<file path="src/rtl/pc_redirect_unit.sv">
// Fetch-PC sequencer: sequential instruction fetch, branch/jump redirect with
// a one-cycle flush, jal link write, and a sticky halt on a branch-unit warn.
module pc_redirect_unit #(
    parameter int              PC_W     = 32,
    parameter logic [PC_W-1:0] RESET_PC = '0,
    parameter logic [4:0]      RA_REG   = 5'd31
) (
    input  logic            i_clk,
    input  logic            i_reset,
    output logic            o_instr_req,
    input  logic            i_instr_valid,
    input  logic            i_stall,
    output logic [PC_W-1:0] o_pc_out,
    input  logic            i_br_valid,
    input  logic [31:0]     i_br_id,
    input  logic [PC_W-1:0] i_br_pc,
    input  logic [31:0]     i_br_out,
    input  logic            i_br_warn,
    output logic            o_flush,
    output logic            o_ra_we,
    output logic [4:0]      o_ra_addr,
    output logic [31:0]     o_ra_data,
    output logic            o_halted,
    output logic [15:0]     o_redirect_cnt
);

    localparam logic [1:0] S_IDLE     = 2'd0;
    localparam logic [1:0] S_FETCH    = 2'd1;
    localparam logic [1:0] S_REDIRECT = 2'd2;
    localparam logic [1:0] S_HALT     = 2'd3;

    logic [1:0]      r_state;
    logic [PC_W-1:0] r_pc;
    logic            r_instr_req;
    logic            r_flush;
    logic            r_ra_we;
    logic [31:0]     r_ra_data;
    logic            r_halted;
    logic [15:0]     r_cnt;

    logic            w_in_fetch;
    logic            w_is_cond;
    logic            w_is_jump;
    logic            w_is_jal;
    logic            w_warn;
    logic            w_take;
    logic [PC_W-1:0] w_pc_link;
    logic [PC_W-1:0] w_target;

    // Decode the resolved branch; results outside FETCH belong to the flushed stream.
    always_comb begin
        w_in_fetch = (r_state == S_FETCH);
        w_is_cond  = (i_br_id >= 32'd15) && (i_br_id <= 32'd20);
        w_is_jump  = (i_br_id >= 32'd21) && (i_br_id <= 32'd23);
        w_is_jal   = (i_br_id == 32'd23);
        w_warn     = w_in_fetch && i_br_valid && i_br_warn;
        w_pc_link  = i_br_pc + PC_W'(1'b1);
        w_target   = i_br_out[PC_W-1:0];
        w_take     = 1'b0;
        if (w_in_fetch && i_br_valid && !i_br_warn) begin
            if (w_is_cond) begin
                w_target = w_pc_link + i_br_out[PC_W-1:0];
                w_take   = (i_br_out != 32'd0);
            end else if (w_is_jump) begin
                w_take = 1'b1;
            end else begin
                w_take = 1'b0;
            end
        end else begin
            w_take = 1'b0;
        end
    end

    // State machine and registered outputs.
    always_ff @(posedge i_clk or posedge i_reset) begin
        if (i_reset) begin
            r_state     <= S_IDLE;
            r_pc        <= RESET_PC;
            r_instr_req <= 1'b0;
            r_flush     <= 1'b0;
            r_ra_we     <= 1'b0;
            r_ra_data   <= 32'd0;
            r_halted    <= 1'b0;
            r_cnt       <= 16'd0;
        end else begin
            case (r_state)
                S_IDLE: begin
                    r_state     <= S_FETCH;
                    r_instr_req <= 1'b1;
                end
                S_FETCH: begin
                    if (w_warn) begin
                        r_state     <= S_HALT;
                        r_instr_req <= 1'b0;
                        r_halted    <= 1'b1;
                    end else if (w_take) begin
                        r_state     <= S_REDIRECT;
                        r_pc        <= w_target;
                        r_instr_req <= 1'b0;
                        r_flush     <= 1'b1;
                        r_ra_we     <= w_is_jal;
                        if (w_is_jal) begin
                            r_ra_data <= 32'(w_pc_link);
                        end
                        if (r_cnt != 16'hFFFF) begin
                            r_cnt <= r_cnt + 16'd1;
                        end
                    end else if (i_instr_valid && !i_stall) begin
                        r_pc <= r_pc + PC_W'(1'b1);
                    end
                end
                S_REDIRECT: begin
                    r_state     <= S_FETCH;
                    r_instr_req <= 1'b1;
                    r_flush     <= 1'b0;
                    r_ra_we     <= 1'b0;
                end
                S_HALT: begin
                    r_state     <= S_HALT;
                    r_instr_req <= 1'b0;
                    r_halted    <= 1'b1;
                end
                default: begin
                    r_state     <= S_HALT;
                    r_instr_req <= 1'b0;
                    r_flush     <= 1'b0;
                    r_ra_we     <= 1'b0;
                    r_halted    <= 1'b1;
                end
            endcase
        end
    end

    assign o_instr_req    = r_instr_req;
    assign o_pc_out       = r_pc;
    assign o_flush        = r_flush;
    assign o_ra_we        = r_ra_we;
    assign o_ra_addr      = RA_REG;
    assign o_ra_data      = r_ra_data;
    assign o_halted       = r_halted;
    assign o_redirect_cnt = r_cnt;

endmodule

</file>
<file path="config.mk">
export PLATFORM = asap7
export DESIGN_NAME = pc_redirect_unit
export DESIGN_NICKNAME = d
export VERILOG_FILES = /design/src/rtl/pc_redirect_unit.sv
export SDC_FILE = /design/constraint.sdc
export NUM_CORES = 1
export LEC_CHECK = 0
export BUFFER_PORTS_ARGS = -buffer_cell BUFx2_ASAP7_75t_R
export CORE_ASPECT_RATIO = 1.75
export CORE_UTILIZATION = 56
export CORNER = TC
export CTS_BUF_LIST = BUFx4_ASAP7_75t_R BUFx8_ASAP7_75t_R
export CTS_CLUSTER_DIAMETER = 25
export CTS_CLUSTER_SIZE = 28
export DETAILED_ROUTE_END_ITERATION = 8
export GPL_ROUTABILITY_DRIVEN = 0
export PLACE_DENSITY = 0.93
export SYNTH_ARGS = -nofsm -noshare
export SYNTH_HDL_FRONTEND = slang
export SYNTH_SLANG_ARGS = --single-unit
</file>
<file path="constraint.sdc">
# times in ps, capacitances in fF
create_clock -name i_clk -period 1510 [get_ports i_clk]
set_clock_uncertainty 10 [all_clocks]
set_input_delay 75.5 -clock i_clk [delete_from_list [all_inputs] [get_ports i_clk]]
set_output_delay 75.5 -clock i_clk [all_outputs]
set_load 5 [all_outputs]
</file>
* Word-level counts from Yosys, hierarchy flattened
Index checks and enable logic that the tools add are counted.
** Operators by class
- Multiply operators :: 0
- Multiplexer cells :: 21
- Eq/ne operators :: 9
- Shift-type cells :: 0
- Magnitude comparators :: 4
- Reduce and logical (&&, ||, !) cells :: 19
- Div/mod/pow operators :: 0
- Add/sub/neg operators :: 4
- Bitwise operators :: 1
** Operators by type and width (count)
- 2-to-1 mux 32 bit :: 4
- adder 32 x 1 -> 32 bit (second input constant) :: 2
- <= comparator 32 x 5 -> 1 bit (second input constant) :: 2
- adder 32 bit :: 1
- equality test 32 x 5 -> 1 bit (second input constant) :: 1
- >= comparator 32 x 4 -> 1 bit (second input constant) :: 1
- >= comparator 32 x 5 -> 1 bit (second input constant) :: 1
- nonzero test 32 bit :: 1
- adder 16 x 1 -> 16 bit (second input constant) :: 1
- != test 16 bit (second input constant) :: 1
- 2-to-1 mux 1 bit :: 10
- AND reduction 4 bit :: 2
- logical AND 1 bit :: 6
- case mux 1 bit (2 select lines) :: 3
- case mux 2 bit (3 select lines) :: 1
- AND reduction 3 bit :: 2
- nonzero test 2 bit :: 3
- equality test 2 bit (second input constant) :: 2
- 2-to-1 mux 2 bit :: 2
- != test 2 x 1 -> 1 bit (second input constant) :: 2
- != test 3 x 1 -> 1 bit (second input constant) :: 1
- case mux 1 bit (3 select lines) :: 1
- equality test 2 x 1 -> 1 bit (second input constant) :: 1
- logical NOT 1 bit :: 2
- 5 further kinds :: 5
** Storage, ports and cells
- Logic and storage cells :: 66
- Bits of input ports :: 102
- Latch bits :: 0
- Output and inout bits :: 89
- Memories :: 0
- Flip-flop bits (word level) :: 86
- Memory bits (writable) :: 0
- ROM bits :: 0

* Depth between registers and ports, before layout
Gate-level depths: netlist (run 1).
- Word-level depth :: 8
- Depth in mapped cells :: 16
- Gate-level depth less buffers :: 15

* Least setup slack after synthesis (run 1)
OpenSTA, ideal clock, no wires.
- Kind :: input to register
- From :: input port i_br_pc[1]
- To :: register r_pc[31] (netlist: o_pc_out[31])
- Data required time :: 1481.3 ps
- Arrival time :: 547.6 ps
- Buffers on the path :: 1
- Setup slack :: 933.7 ps
- Setup time :: 18.7 ps
- Cell stages on the path :: 15
- Cell sequence :: BUFx2 -> XNOR2x2 -> FAx1 -> FAx1 -> INVx1 -> AND3x1 -> OA222x2 -> AO31x2 -> AND4x1 -> OA211x2 -> OR4x1 -> AND4x1 -> OR4x1 -> AO32x1 -> AO21x2
** On the way
- Longest elaborated chain between the ends :: 5
** RTL lines
- start, declared :: RTL line 16 : input logic [PC_W-1:0] i_br_pc,
- adder 32 x 1 -> 32 bit :: RTL line 57 : w_pc_link = i_br_pc + PC_W'(1'b1);
- adder 32 bit :: RTL line 62 : w_target = w_pc_link + i_br_out[PC_W-1:0];
- 2-to-1 mux 32 bit :: RTL line 61 : if (w_is_cond) begin
- 2-to-1 mux 32 bit :: RTL line 60 : if (w_in_fetch && i_br_valid && !i_br_warn) begin
- 2-to-1 mux 32 bit :: RTL line 96 : end else if (w_take) begin
- end signal, assigned :: RTL line 98 : r_pc <= w_target;
- end signal, assigned :: RTL line 109 : r_pc <= r_pc + PC_W'(1'b1);
- end, declared :: RTL line 33 : logic [PC_W-1:0] r_pc;
No other way between the ends.
A chain may end at the register's enable or synchronous reset.

* Worst setup path after layout (run 1)
- From :: input port i_br_id[9]
- To :: register r_pc[28] (netlist: o_pc_out[28])
** On the way
- Longest elaborated chain between the ends :: 7
- Elaborated cells between the ends (all ways) :: 14
- Those cells by class :: 4 x order compare; 6 x mux; 4 x reduce/logical
** RTL lines
- start, declared :: RTL line 15 : input logic [31:0] i_br_id,
- >= comparator 32 x 5 -> 1 bit / <= comparator 32 x 5 -> 1 bit (equally long branches) :: RTL line 54 : w_is_jump = (i_br_id >= 32'd21) && (i_br_id <= 32'd23);
- logical AND 1 bit :: RTL line 54
- 2-to-1 mux 1 bit :: RTL line 64 : end else if (w_is_jump) begin
- 2-to-1 mux 1 bit :: RTL line 61
- 2-to-1 mux 1 bit :: RTL line 60
- nonzero test 2 bit (no source line)
- AND reduction 3 bit (no source line)
Parallel ways exist; a longest one is shown, timed or not.

==> summary.txt, run 1 <==
status - completed
crit path to - o_pc_out[28]
clock-pin transition on the worst setup and hold timing paths - 26 ps
worst reg2reg endpoint - o_pc_out[31]
Initial Utilization - 0.570
Starting DRT DRC Count - 263
synthesized cell area - 138 um2
Main synth FF type - DFFASRHQNx1
largest net degree at the start of global routing - 71
worst skew pair latency - 68 ps
r2r setup slk - 938 ps
GR Overflow Total - 0
uppermost routed layer - M6
Slew @ Worst Pin - 289 ps
drt drc - 0
Synth area leaders - DFFASRHQNx1 (24%), AO21x1 (7.3%), XNOR2x2 (6.4%), OA21x2 (4.6%), AND3x1 (4.3%)
Clock Root Buffer - BUFx4
antenna fix cells - 0
MaxCap Viol Count - 0
critical path depth in cells - 12
crit-path max FO - 54
clk buf depth - 2
Synth top cells by count - INVx1 (131), AO21x1 (116), DFFASRHQNx1 (86), AND3x1 (68), AND2x2 (64)
ys async rst share - 1.00
hold_ws - 21.0 ps
Core Region - 243 um2
Critical Path AT - 680 ps
Die X - 13.9 um
CTS sink count - 86
Die Span Y - 22.8 um
fmax - 1.56 GHz
Layout area overhead - 13.3%
Unique masters post-synth - 45
share of cells above drive strength 1 - 0.376
I/O pin count - 191
CP Capture Type - flop
Critical R2R Launch - o_pc_out[0]
CTS Hold Bufs - 0
crit path kind - in2reg
CTS tree - built
wire length per cell - 2.33 um
type of the tightest min-delay check - in2async
final instance area - 157 um2
worst path cell trace - BUFx2 -> OR4x1 -> OR5x1 -> OR3x1 -> NOR3x1 -> AND2x2 -> OA21x2 -> INVx2 -> AO21x1 -> OR4x1 -> OAI21x1 -> OR2x2
Yosys top cell by area - DFFASRHQNx1
vias in the first global route - 10800
Seq/Total Area, Yosys - 0.236
Synth warnings - 1
CP startpoint - i_br_id[9]
global-route wire length before repair - 5.40 mm
total global routing track utilization - 0.133
final wirelength - 3.53 mm
cell count after synthesis - 1137
Post-CTS Setup Repair Bufs - 0
DRT antenna net count - 0
worst vdd ir - 0.417 mV
syn_area_per_cell - 0.122 um2
multi-input logic area - 94.7 um2
Via Count - 11900
reg2reg path depth - 11
Req. time, crit path - 1549 ps
crit path time final - 642 ps
Crit path max-delay family - simple AND/OR/NAND/NOR gates
setup violators final - 0
placed cell areas - 155 um2
Final Hold Viols - 0
Leak - 122 nW
Fillers - 1264
Slowest cell on crit path - AO21x1
M4 wire len - 418 um
CTS Buf Count - 9
fin crit share - 0.425
row cnt - 76
FF/Latch Area - 32.6 um2
Synth top area share - 0.236
CP Launch Type - primary input
Yosys reg bits - 86
most instantiated library cell after synthesis - INVx1
M3 routed WL - 1.87 mm
die area - 316 um2
nets - 1460
Most Frequent Cell on Critical Path - OR4x1
WP buf/inv - 2
First-pass DRT Iterations - 4
# H-tree levels - 3
post-cts sizing count - 0
DP Wirelength - 2.91 mm
CP max stage delay - 124 ps
Worst slew margin - 0.0976
via/cell ratio - 7.89
setup_tns - 0 ps
unrepaired setup endpoints after global routing - no
# port buffers - 185
PwrDens - 935 nW/um2
Slew Limit Fails - 0
wl on M2 - 1.00 mm
[state kept, by name (all words and copies together), names as in the netlist]
signal and cells:
o_flush 1, o_halted 1, o_instr_req 1, o_pc_out 32, o_ra_data 32, o_ra_we 1, o_redirect_cnt 16, r_state 2
[where the power goes]
group	internal (W)	switching (W)	total, W	leakage [nW]
clock network	0.0000145	0.0000244	0.0000389	1.80
registers	0.0000452	0.00000135	0.0000465	14.0
logic	0.0000270	0.0000340	0.0000611	106
total	0.0000867	0.0000597	0.000147	122
[layout by cell type (no fill, tap or decap), drive strengths merged]
cell type | Yosys | final
OA222 | 1 | 1
AO22 | 14 | 14
AND2 | 64 | 64
OR3 | 48 | 48
OR5 | 14 | 14
AND4 | 47 | 47
AO33 | 1 | 1
AO21 | 117 | 117
NOR2 | 27 | 27
AO221 | 10 | 10
FA | 2 | 2
AND5 | 12 | 12
NAND2 | 51 | 51
OA221 | 2 | 2
AO32 | 11 | 11
NAND3 | 16 | 16
NOR3 | 6 | 6
OA22 | 3 | 3
TIEHI | 1 | 91
OR4 | 35 | 35
XNOR2 | 55 | 55
XOR2 | 28 | 28
OAI21 | 29 | 29
OA21 | 63 | 63
OA31 | 3 | 3
OA211 | 14 | 14
INV | 132 | 137
BUF | 70 | 198
MAJ | 20 | 20
AOI221 | 2 | 2
AOI22 | 5 | 5
AO211 | 1 | 1
AOI211 | 9 | 9
AO31 | 16 | 16
AOI21 | 24 | 24
AND3 | 68 | 68
DFFASRHQN | 86 | 86
OR2 | 30 | 30
[logic make-up (layout without fill, tap and decap cells)]
| kind of cell | Yosys count | after routing | share of synthesized area |
|---|---|---|---|
| simple gates | 418 | 418 | 0.294 |
| flops | 86 | 86 | 0.236 |
| other cells | 1 | 91 | 0.000316 |
| fa+ha+maj | 22 | 22 | 0.0219 |
| compound gates | 325 | 325 | 0.272 |
| buf+inv | 202 | 335 | 0.0801 |
| xor+xnor | 83 | 83 | 0.0962 |
[worst min-delay path by stage]
stage / from / to / slack (ps) / cells after the start
2_1_floorplan: o_ra_data[3] / o_ra_data[3] / 46 / 1
3_3_place_gp: o_ra_data[1] / o_ra_data[1] / 48 / 1
3_5_place_dp: o_redirect_cnt[15] / o_redirect_cnt[15] / 49 / 1
4_1_cts: i_reset / o_ra_data[2] / 17 / 2
5_1_grt: i_reset / o_redirect_cnt[3] / 19 / 2
6_report: i_reset / o_redirect_cnt[3] / 21 / 2
[metrics by stage]
step / power (W) / worst slack (ps) / utilization / instances
floorplan: 0.0000958 / 934 / - / 1227
global placement: 0.000107 / 822 / 0.640 / 1497
detailed placement: 0.000108 / 812 / 0.640 / 1497
CTS: 0.000146 / 886 / 0.646 / 1512
global route: 0.000151 / 861 / 0.646 / 1512
finish: 0.000147 / 868 / 0.646 / 1512
[final cells by class]
type | count | share of cell area
multi-input cells | 848 | 0.604
inverters | 132 | 0.0371
flip-flops and latches | 86 | 0.208
repair buffers | 188 | 0.0877
well taps | 152 | 0.0283
tie cells | 91 | 0.0254
clock inverters | 5 | 0.00270
clock buffers | 10 | 0.00698
[per-layer routing]
layer | up-vias | GRT usage
M1 | 4399 | -
M3 | 1015 | 0.296
M6 | 0 | 0
M4 | 182 | 0.0297
M2 | 6334 | 0.259
M5 | 4 | 0.0596
M7 | - | 0
No activity file was read; power rests on OpenSTA's default activity.
==> run 2: changes to the inputs <==
Clock period 1510 ps to 610 ps, I/O delays scaled along.
==> run 2 against run 1 <==
Effect of this change: count of clock-buffer cells in the layout shrank 1; critical path depth shrank 1; via count grew 1.1%; first-iteration DRC count grew 25%; sequential power grew 150%; non-clock buffer count grew 19; sequential share of layout area shrank 0.24 points; utilization grew 0.76 points.
==> summary.txt, run 2 (synthesis results as in run 1) <==
status - completed
fin crit share - 0.939
clock-pin transition on the worst setup and hold timing paths - 33 ps
clk buf depth - 2
global-route wire length before repair - 5.46 mm
Fillers - 1255
CP Launch Type - flop
crit-path max FO - 7
nets - 1479
MaxCap Viol Count - 0
First-pass DRT Iterations - 4
commonest non-fill, non-tap cell in the layout - BUFx2
setup violators final - 0
total global routing track utilization - 0.135
die area - 316 um2
Leak - 125 nW
share of cells above drive strength 1 - 0.386
Slew @ Worst Pin - 196 ps
CTS Buf Count - 9
crit path kind - reg2reg
post-cts sizing count - 0
Core Region - 243 um2
Starting DRT DRC Count - 329
fmax - 1.75 GHz
Die X - 13.9 um
# port buffers - 185
Critical Path AT - 626 ps
Layout area overhead - 14.6%
commonest non-fill, non-tap cells in the layout - BUFx2 (193), INVx1 (130), AO21x1 (116), TIEHIx1 (91), DFFASRHQNx1 (86)
via/cell ratio - 7.88
DP Wirelength - 2.96 mm
Slew Limit Fails - 0
Initial Utilization - 0.570
Req. time, crit path - 663 ps
wire length per cell - 2.34 um
crit path time final - 573 ps
Clock Root Buffer - BUFx4
Post-CTS Setup Repair Bufs - 0
CTS Hold Bufs - 8
Place WS - 52.1 ps
final wirelength - 3.59 mm
Core Util, Final - 0.654
worst vdd ir - 0.978 mV
largest net degree at the start of global routing - 53
Via Count - 12100
Die Span Y - 22.8 um
PwrDens - 2320 nW/um2
# H-tree levels - 3
unrepaired setup endpoints after global routing - no
row cnt - 76
GR Overflow Total - 0
vias in the first global route - 11000
CTS sink count - 86
antenna fix cells - 0
Worst slew margin - 0.386
CP Capture Type - flop
DRT antenna net count - 0
CTS tree - built
setup_tns - 0 ps
worst skew pair latency - 69 ps
I/O pin count - 191
type of the tightest min-delay check - in2reg
Power Total - 0.000367 W
drt drc - 0
Final Hold Viols - 0
worst setup margin - 37.1 ps
[run 2: cell types whose count changed in the layout (fill, tap and decap cells not counted), sizes merged]
cell and change:
INV +1, BUF +18, CKINVDC +1
[run 2: through the flow]
stage	hold WS (ps)	cells	cell area, um2
2_1_floorplan	38.4	1227	142
3_3_place_gp	48.3	1508	156
3_5_place_dp	48.7	1508	156
4_1_cts	2.61	1532	159
5_1_grt	0.503	1532	159
6_report	4.68	1532	159
[run 2: power breakdown]
group	internal, W	switching, W	total, W
clock network	0.0000334	0.0000669	0.000100
logic	0.0000677	0.0000844	0.000152
registers	0.000112	0.00000315	0.000115
[run 2: area by class of cell]
class,count,area (um2),area share
inverter,132,5.82,0.0367
timing repair buffer,207,15.3,0.0964
clock inverter,7,0.889,0.00561
tap,152,4.43,0.0279
sequential,86,32.6,0.206
tie,91,3.98,0.0251
multi-input combinational,848,94.7,0.597
clock buffer,9,0.919,0.00579
[run 2: metal layers]
metal,part of all wire,wire (um),track usage
M3,0.52,1870,0.298
M2,0.28,1010,0.257
M6,0,0,0
M4,0.12,436,0.0327
M5,0.077,276,0.0715
M7,0,0,0
[run 2: worst paths after layout]
| path | slack [ps] | cells past startpoint | to | start |
|---|---|---|---|---|
| worst max-delay path | 37 | 11 | o_pc_out[31] | o_pc_out[0] |
| worst min register to register | 47 | 1 | o_ra_data[1] | o_ra_data[1] |
| min in group asynchronous | 11 | 4 | o_pc_out[4] | i_reset |
| worst min-delay path | 5 | 3 | o_ra_data[12] | i_br_pc[12] |
| max in group asynchronous | 437 | 5 | o_ra_data[18] | i_reset |
| worst max register to register | 37 | 11 | o_pc_out[31] | o_pc_out[0] |
[run 2: worst max-delay path: stages (launching register included)]
cell	delay, ps
DFFASRHQNx1	78
OR3x1	51
OR5x1	59
OR4x1	48
OR2x2	33
OR3x2	47
OR4x1	59
OR3x2	51
OR4x1	49
AO21x1	26
OA21x2	25
AO21x2	25
==> run 3: changes to the inputs <==
Settings changed: PLACE_DENSITY 0.93 to 0.92.
==> run 3 against run 2 <==
Effect of this change: sequential power about the same; critical endpoint unchanged; via count increased by 1.1%; global-route usage rose by 0.41 points; setup slack improved by 7.8 ps; cell count hardly changed.
==> summary.txt, run 3 (synthesis results as in run 1) <==
share of cells above drive strength 1 - 0.385
Starting DRT DRC Count - 338
Critical Path AT - 619 ps
commonest non-fill, non-tap cell in the layout - BUFx2
Worst slew margin - 0.385
via/cell ratio - 7.97
status - completed
fin crit share - 0.926
Slowest cell on crit path - DFFASRHQNx1
commonest non-fill, non-tap cells in the layout - BUFx2 (194), INVx1 (130), AO21x1 (116), TIEHIx1 (91), DFFASRHQNx1 (86)
Die X - 13.9 um
die area - 316 um2
crit path kind - reg2reg
drt drc - 0
Place WS - 50.1 ps
clock-pin transition on the worst setup and hold timing paths - 28 ps
DRT antenna net count - 0
# H-tree levels - 3
setup_tns - 0 ps
nets - 1479
crit path time final - 565 ps
worst setup margin - 44.9 ps
Slew @ Worst Pin - 197 ps
Final Hold Viols - 0
antenna fix cells - 0
Clock Root Buffer - BUFx4
clk buf depth - 2
Layout area overhead - 14.5%
CP max stage delay - 76 ps
CP Launch Type - flop
MaxCap Viol Count - 0
unrepaired setup endpoints after global routing - no
Core Region - 243 um2
Crit path max-delay family - simple AND/OR/NAND/NOR gates
CTS tree - built
hold_ws - 5.15 ps
largest net degree at the start of global routing - 53
DP Wirelength - 3.03 mm
total global routing track utilization - 0.140
First-pass DRT Iterations - 4
WP buf/inv - 0
setup violators final - 0
type of the tightest min-delay check - in2reg
worst path cell trace - OR3x1 -> OR5x1 -> OR4x1 -> OR2x2 -> OR3x2 -> OR4x1 -> OR3x2 -> OR4x1 -> AO21x1 -> OA21x2 -> AO21x2
Leak - 125 nW
fmax - 1.77 GHz
Via Count - 12200
Req. time, crit path - 664 ps
Initial Utilization - 0.570
# port buffers - 185
Die Span Y - 22.8 um
crit-path max FO - 7
row cnt - 76
wire length per cell - 2.41 um
worst skew pair latency - 69 ps
Post-CTS Setup Repair Bufs - 0
I/O pin count - 191
CTS Buf Count - 9
worst vdd ir - 0.977 mV
Slew Limit Fails - 0
CTS sink count - 86
vias in the first global route - 11400
CP Capture Type - flop
global-route wire length before repair - 5.65 mm
Power Total - 0.000365 W
GR Overflow Total - 0
final wirelength - 3.69 mm
PwrDens - 2300 nW/um2
Most Frequent Cell on Critical Path - OR4x1
-- run 3: cell count changes in the layout (fill, tap and decap cells not counted), sizes merged --
cell / previous run / this run
INV: 138 / 137
-- run 3: path summary, 6_finish.rpt --
| kind | startpoint | end | slack [ps] | cells after the start |
|---|---|---|---|---|
| worst min register to register | o_ra_data[3] | o_ra_data[3] | 48 | 1 |
| worst min-delay path | i_br_out[0] | o_pc_out[0] | 5 | 4 |
| worst max register to register | o_pc_out[0] | o_pc_out[31] | 45 | 11 |
| worst max-delay path | o_pc_out[0] | o_pc_out[31] | 45 | 11 |
| max in group asynchronous | i_reset | o_pc_out[8] | 449 | 5 |
| min in group asynchronous | i_reset | o_redirect_cnt[4] | 13 | 4 |
-- run 3: routing by layer --
metal | wire [um] | track usage | up-vias
M7 | 0 | 0.00376 | -
M6 | 0 | 0 | 0
M5 | 261 | 0.0634 | 0
M4 | 453 | 0.0335 | 202
M3 | 1950 | 0.315 | 1068
M2 | 1020 | 0.263 | 6492
M1 | - | - | 4437
-- run 3: per-stage QoR --
step | util | area [um2] | instances
finish | 0.653 | 158 | 1531
global route | 0.653 | 158 | 1531
CTS | 0.652 | 158 | 1529
detailed placement | 0.643 | 156 | 1507
global placement | 0.643 | 156 | 1507
floorplan | - | 142 | 1227
-- run 3: layout make-up --
cell class,count,area [um2]
clock buffers,9,0.919
flip-flops and latches,86,32.6
well taps,152,4.43
fillers,1282,84.2
tie cells,91,3.98
repair buffers,207,15.3
inverters,132,5.82
clock inverters,6,0.773
multi-input cells,848,94.7
-- run 3: report_power, final --
part / leakage (nW) / switching, W / internal, W
Clock: 1.75 / 0.0000653 / 0.0000321
Sequential: 14.0 / 0.00000323 / 0.000112
Combinational: 109 / 0.0000849 / 0.0000677
Total: 125 / 0.000153 / 0.000212
-- run 3: timing repair --
| item | 4_1_cts | 5_1_grt |
|---|---|---|
| endpoints found under the hold margin | 49 | 2 |
| hold buffers | 7 | 2 |
| gates resized for setup | 0 | 0 |
-- run 3: tightest hold or removal path: stages --
cell and delay (ps):
BUFx2 14, BUFx2 21, XNOR2x2 25, AOI21x1 9
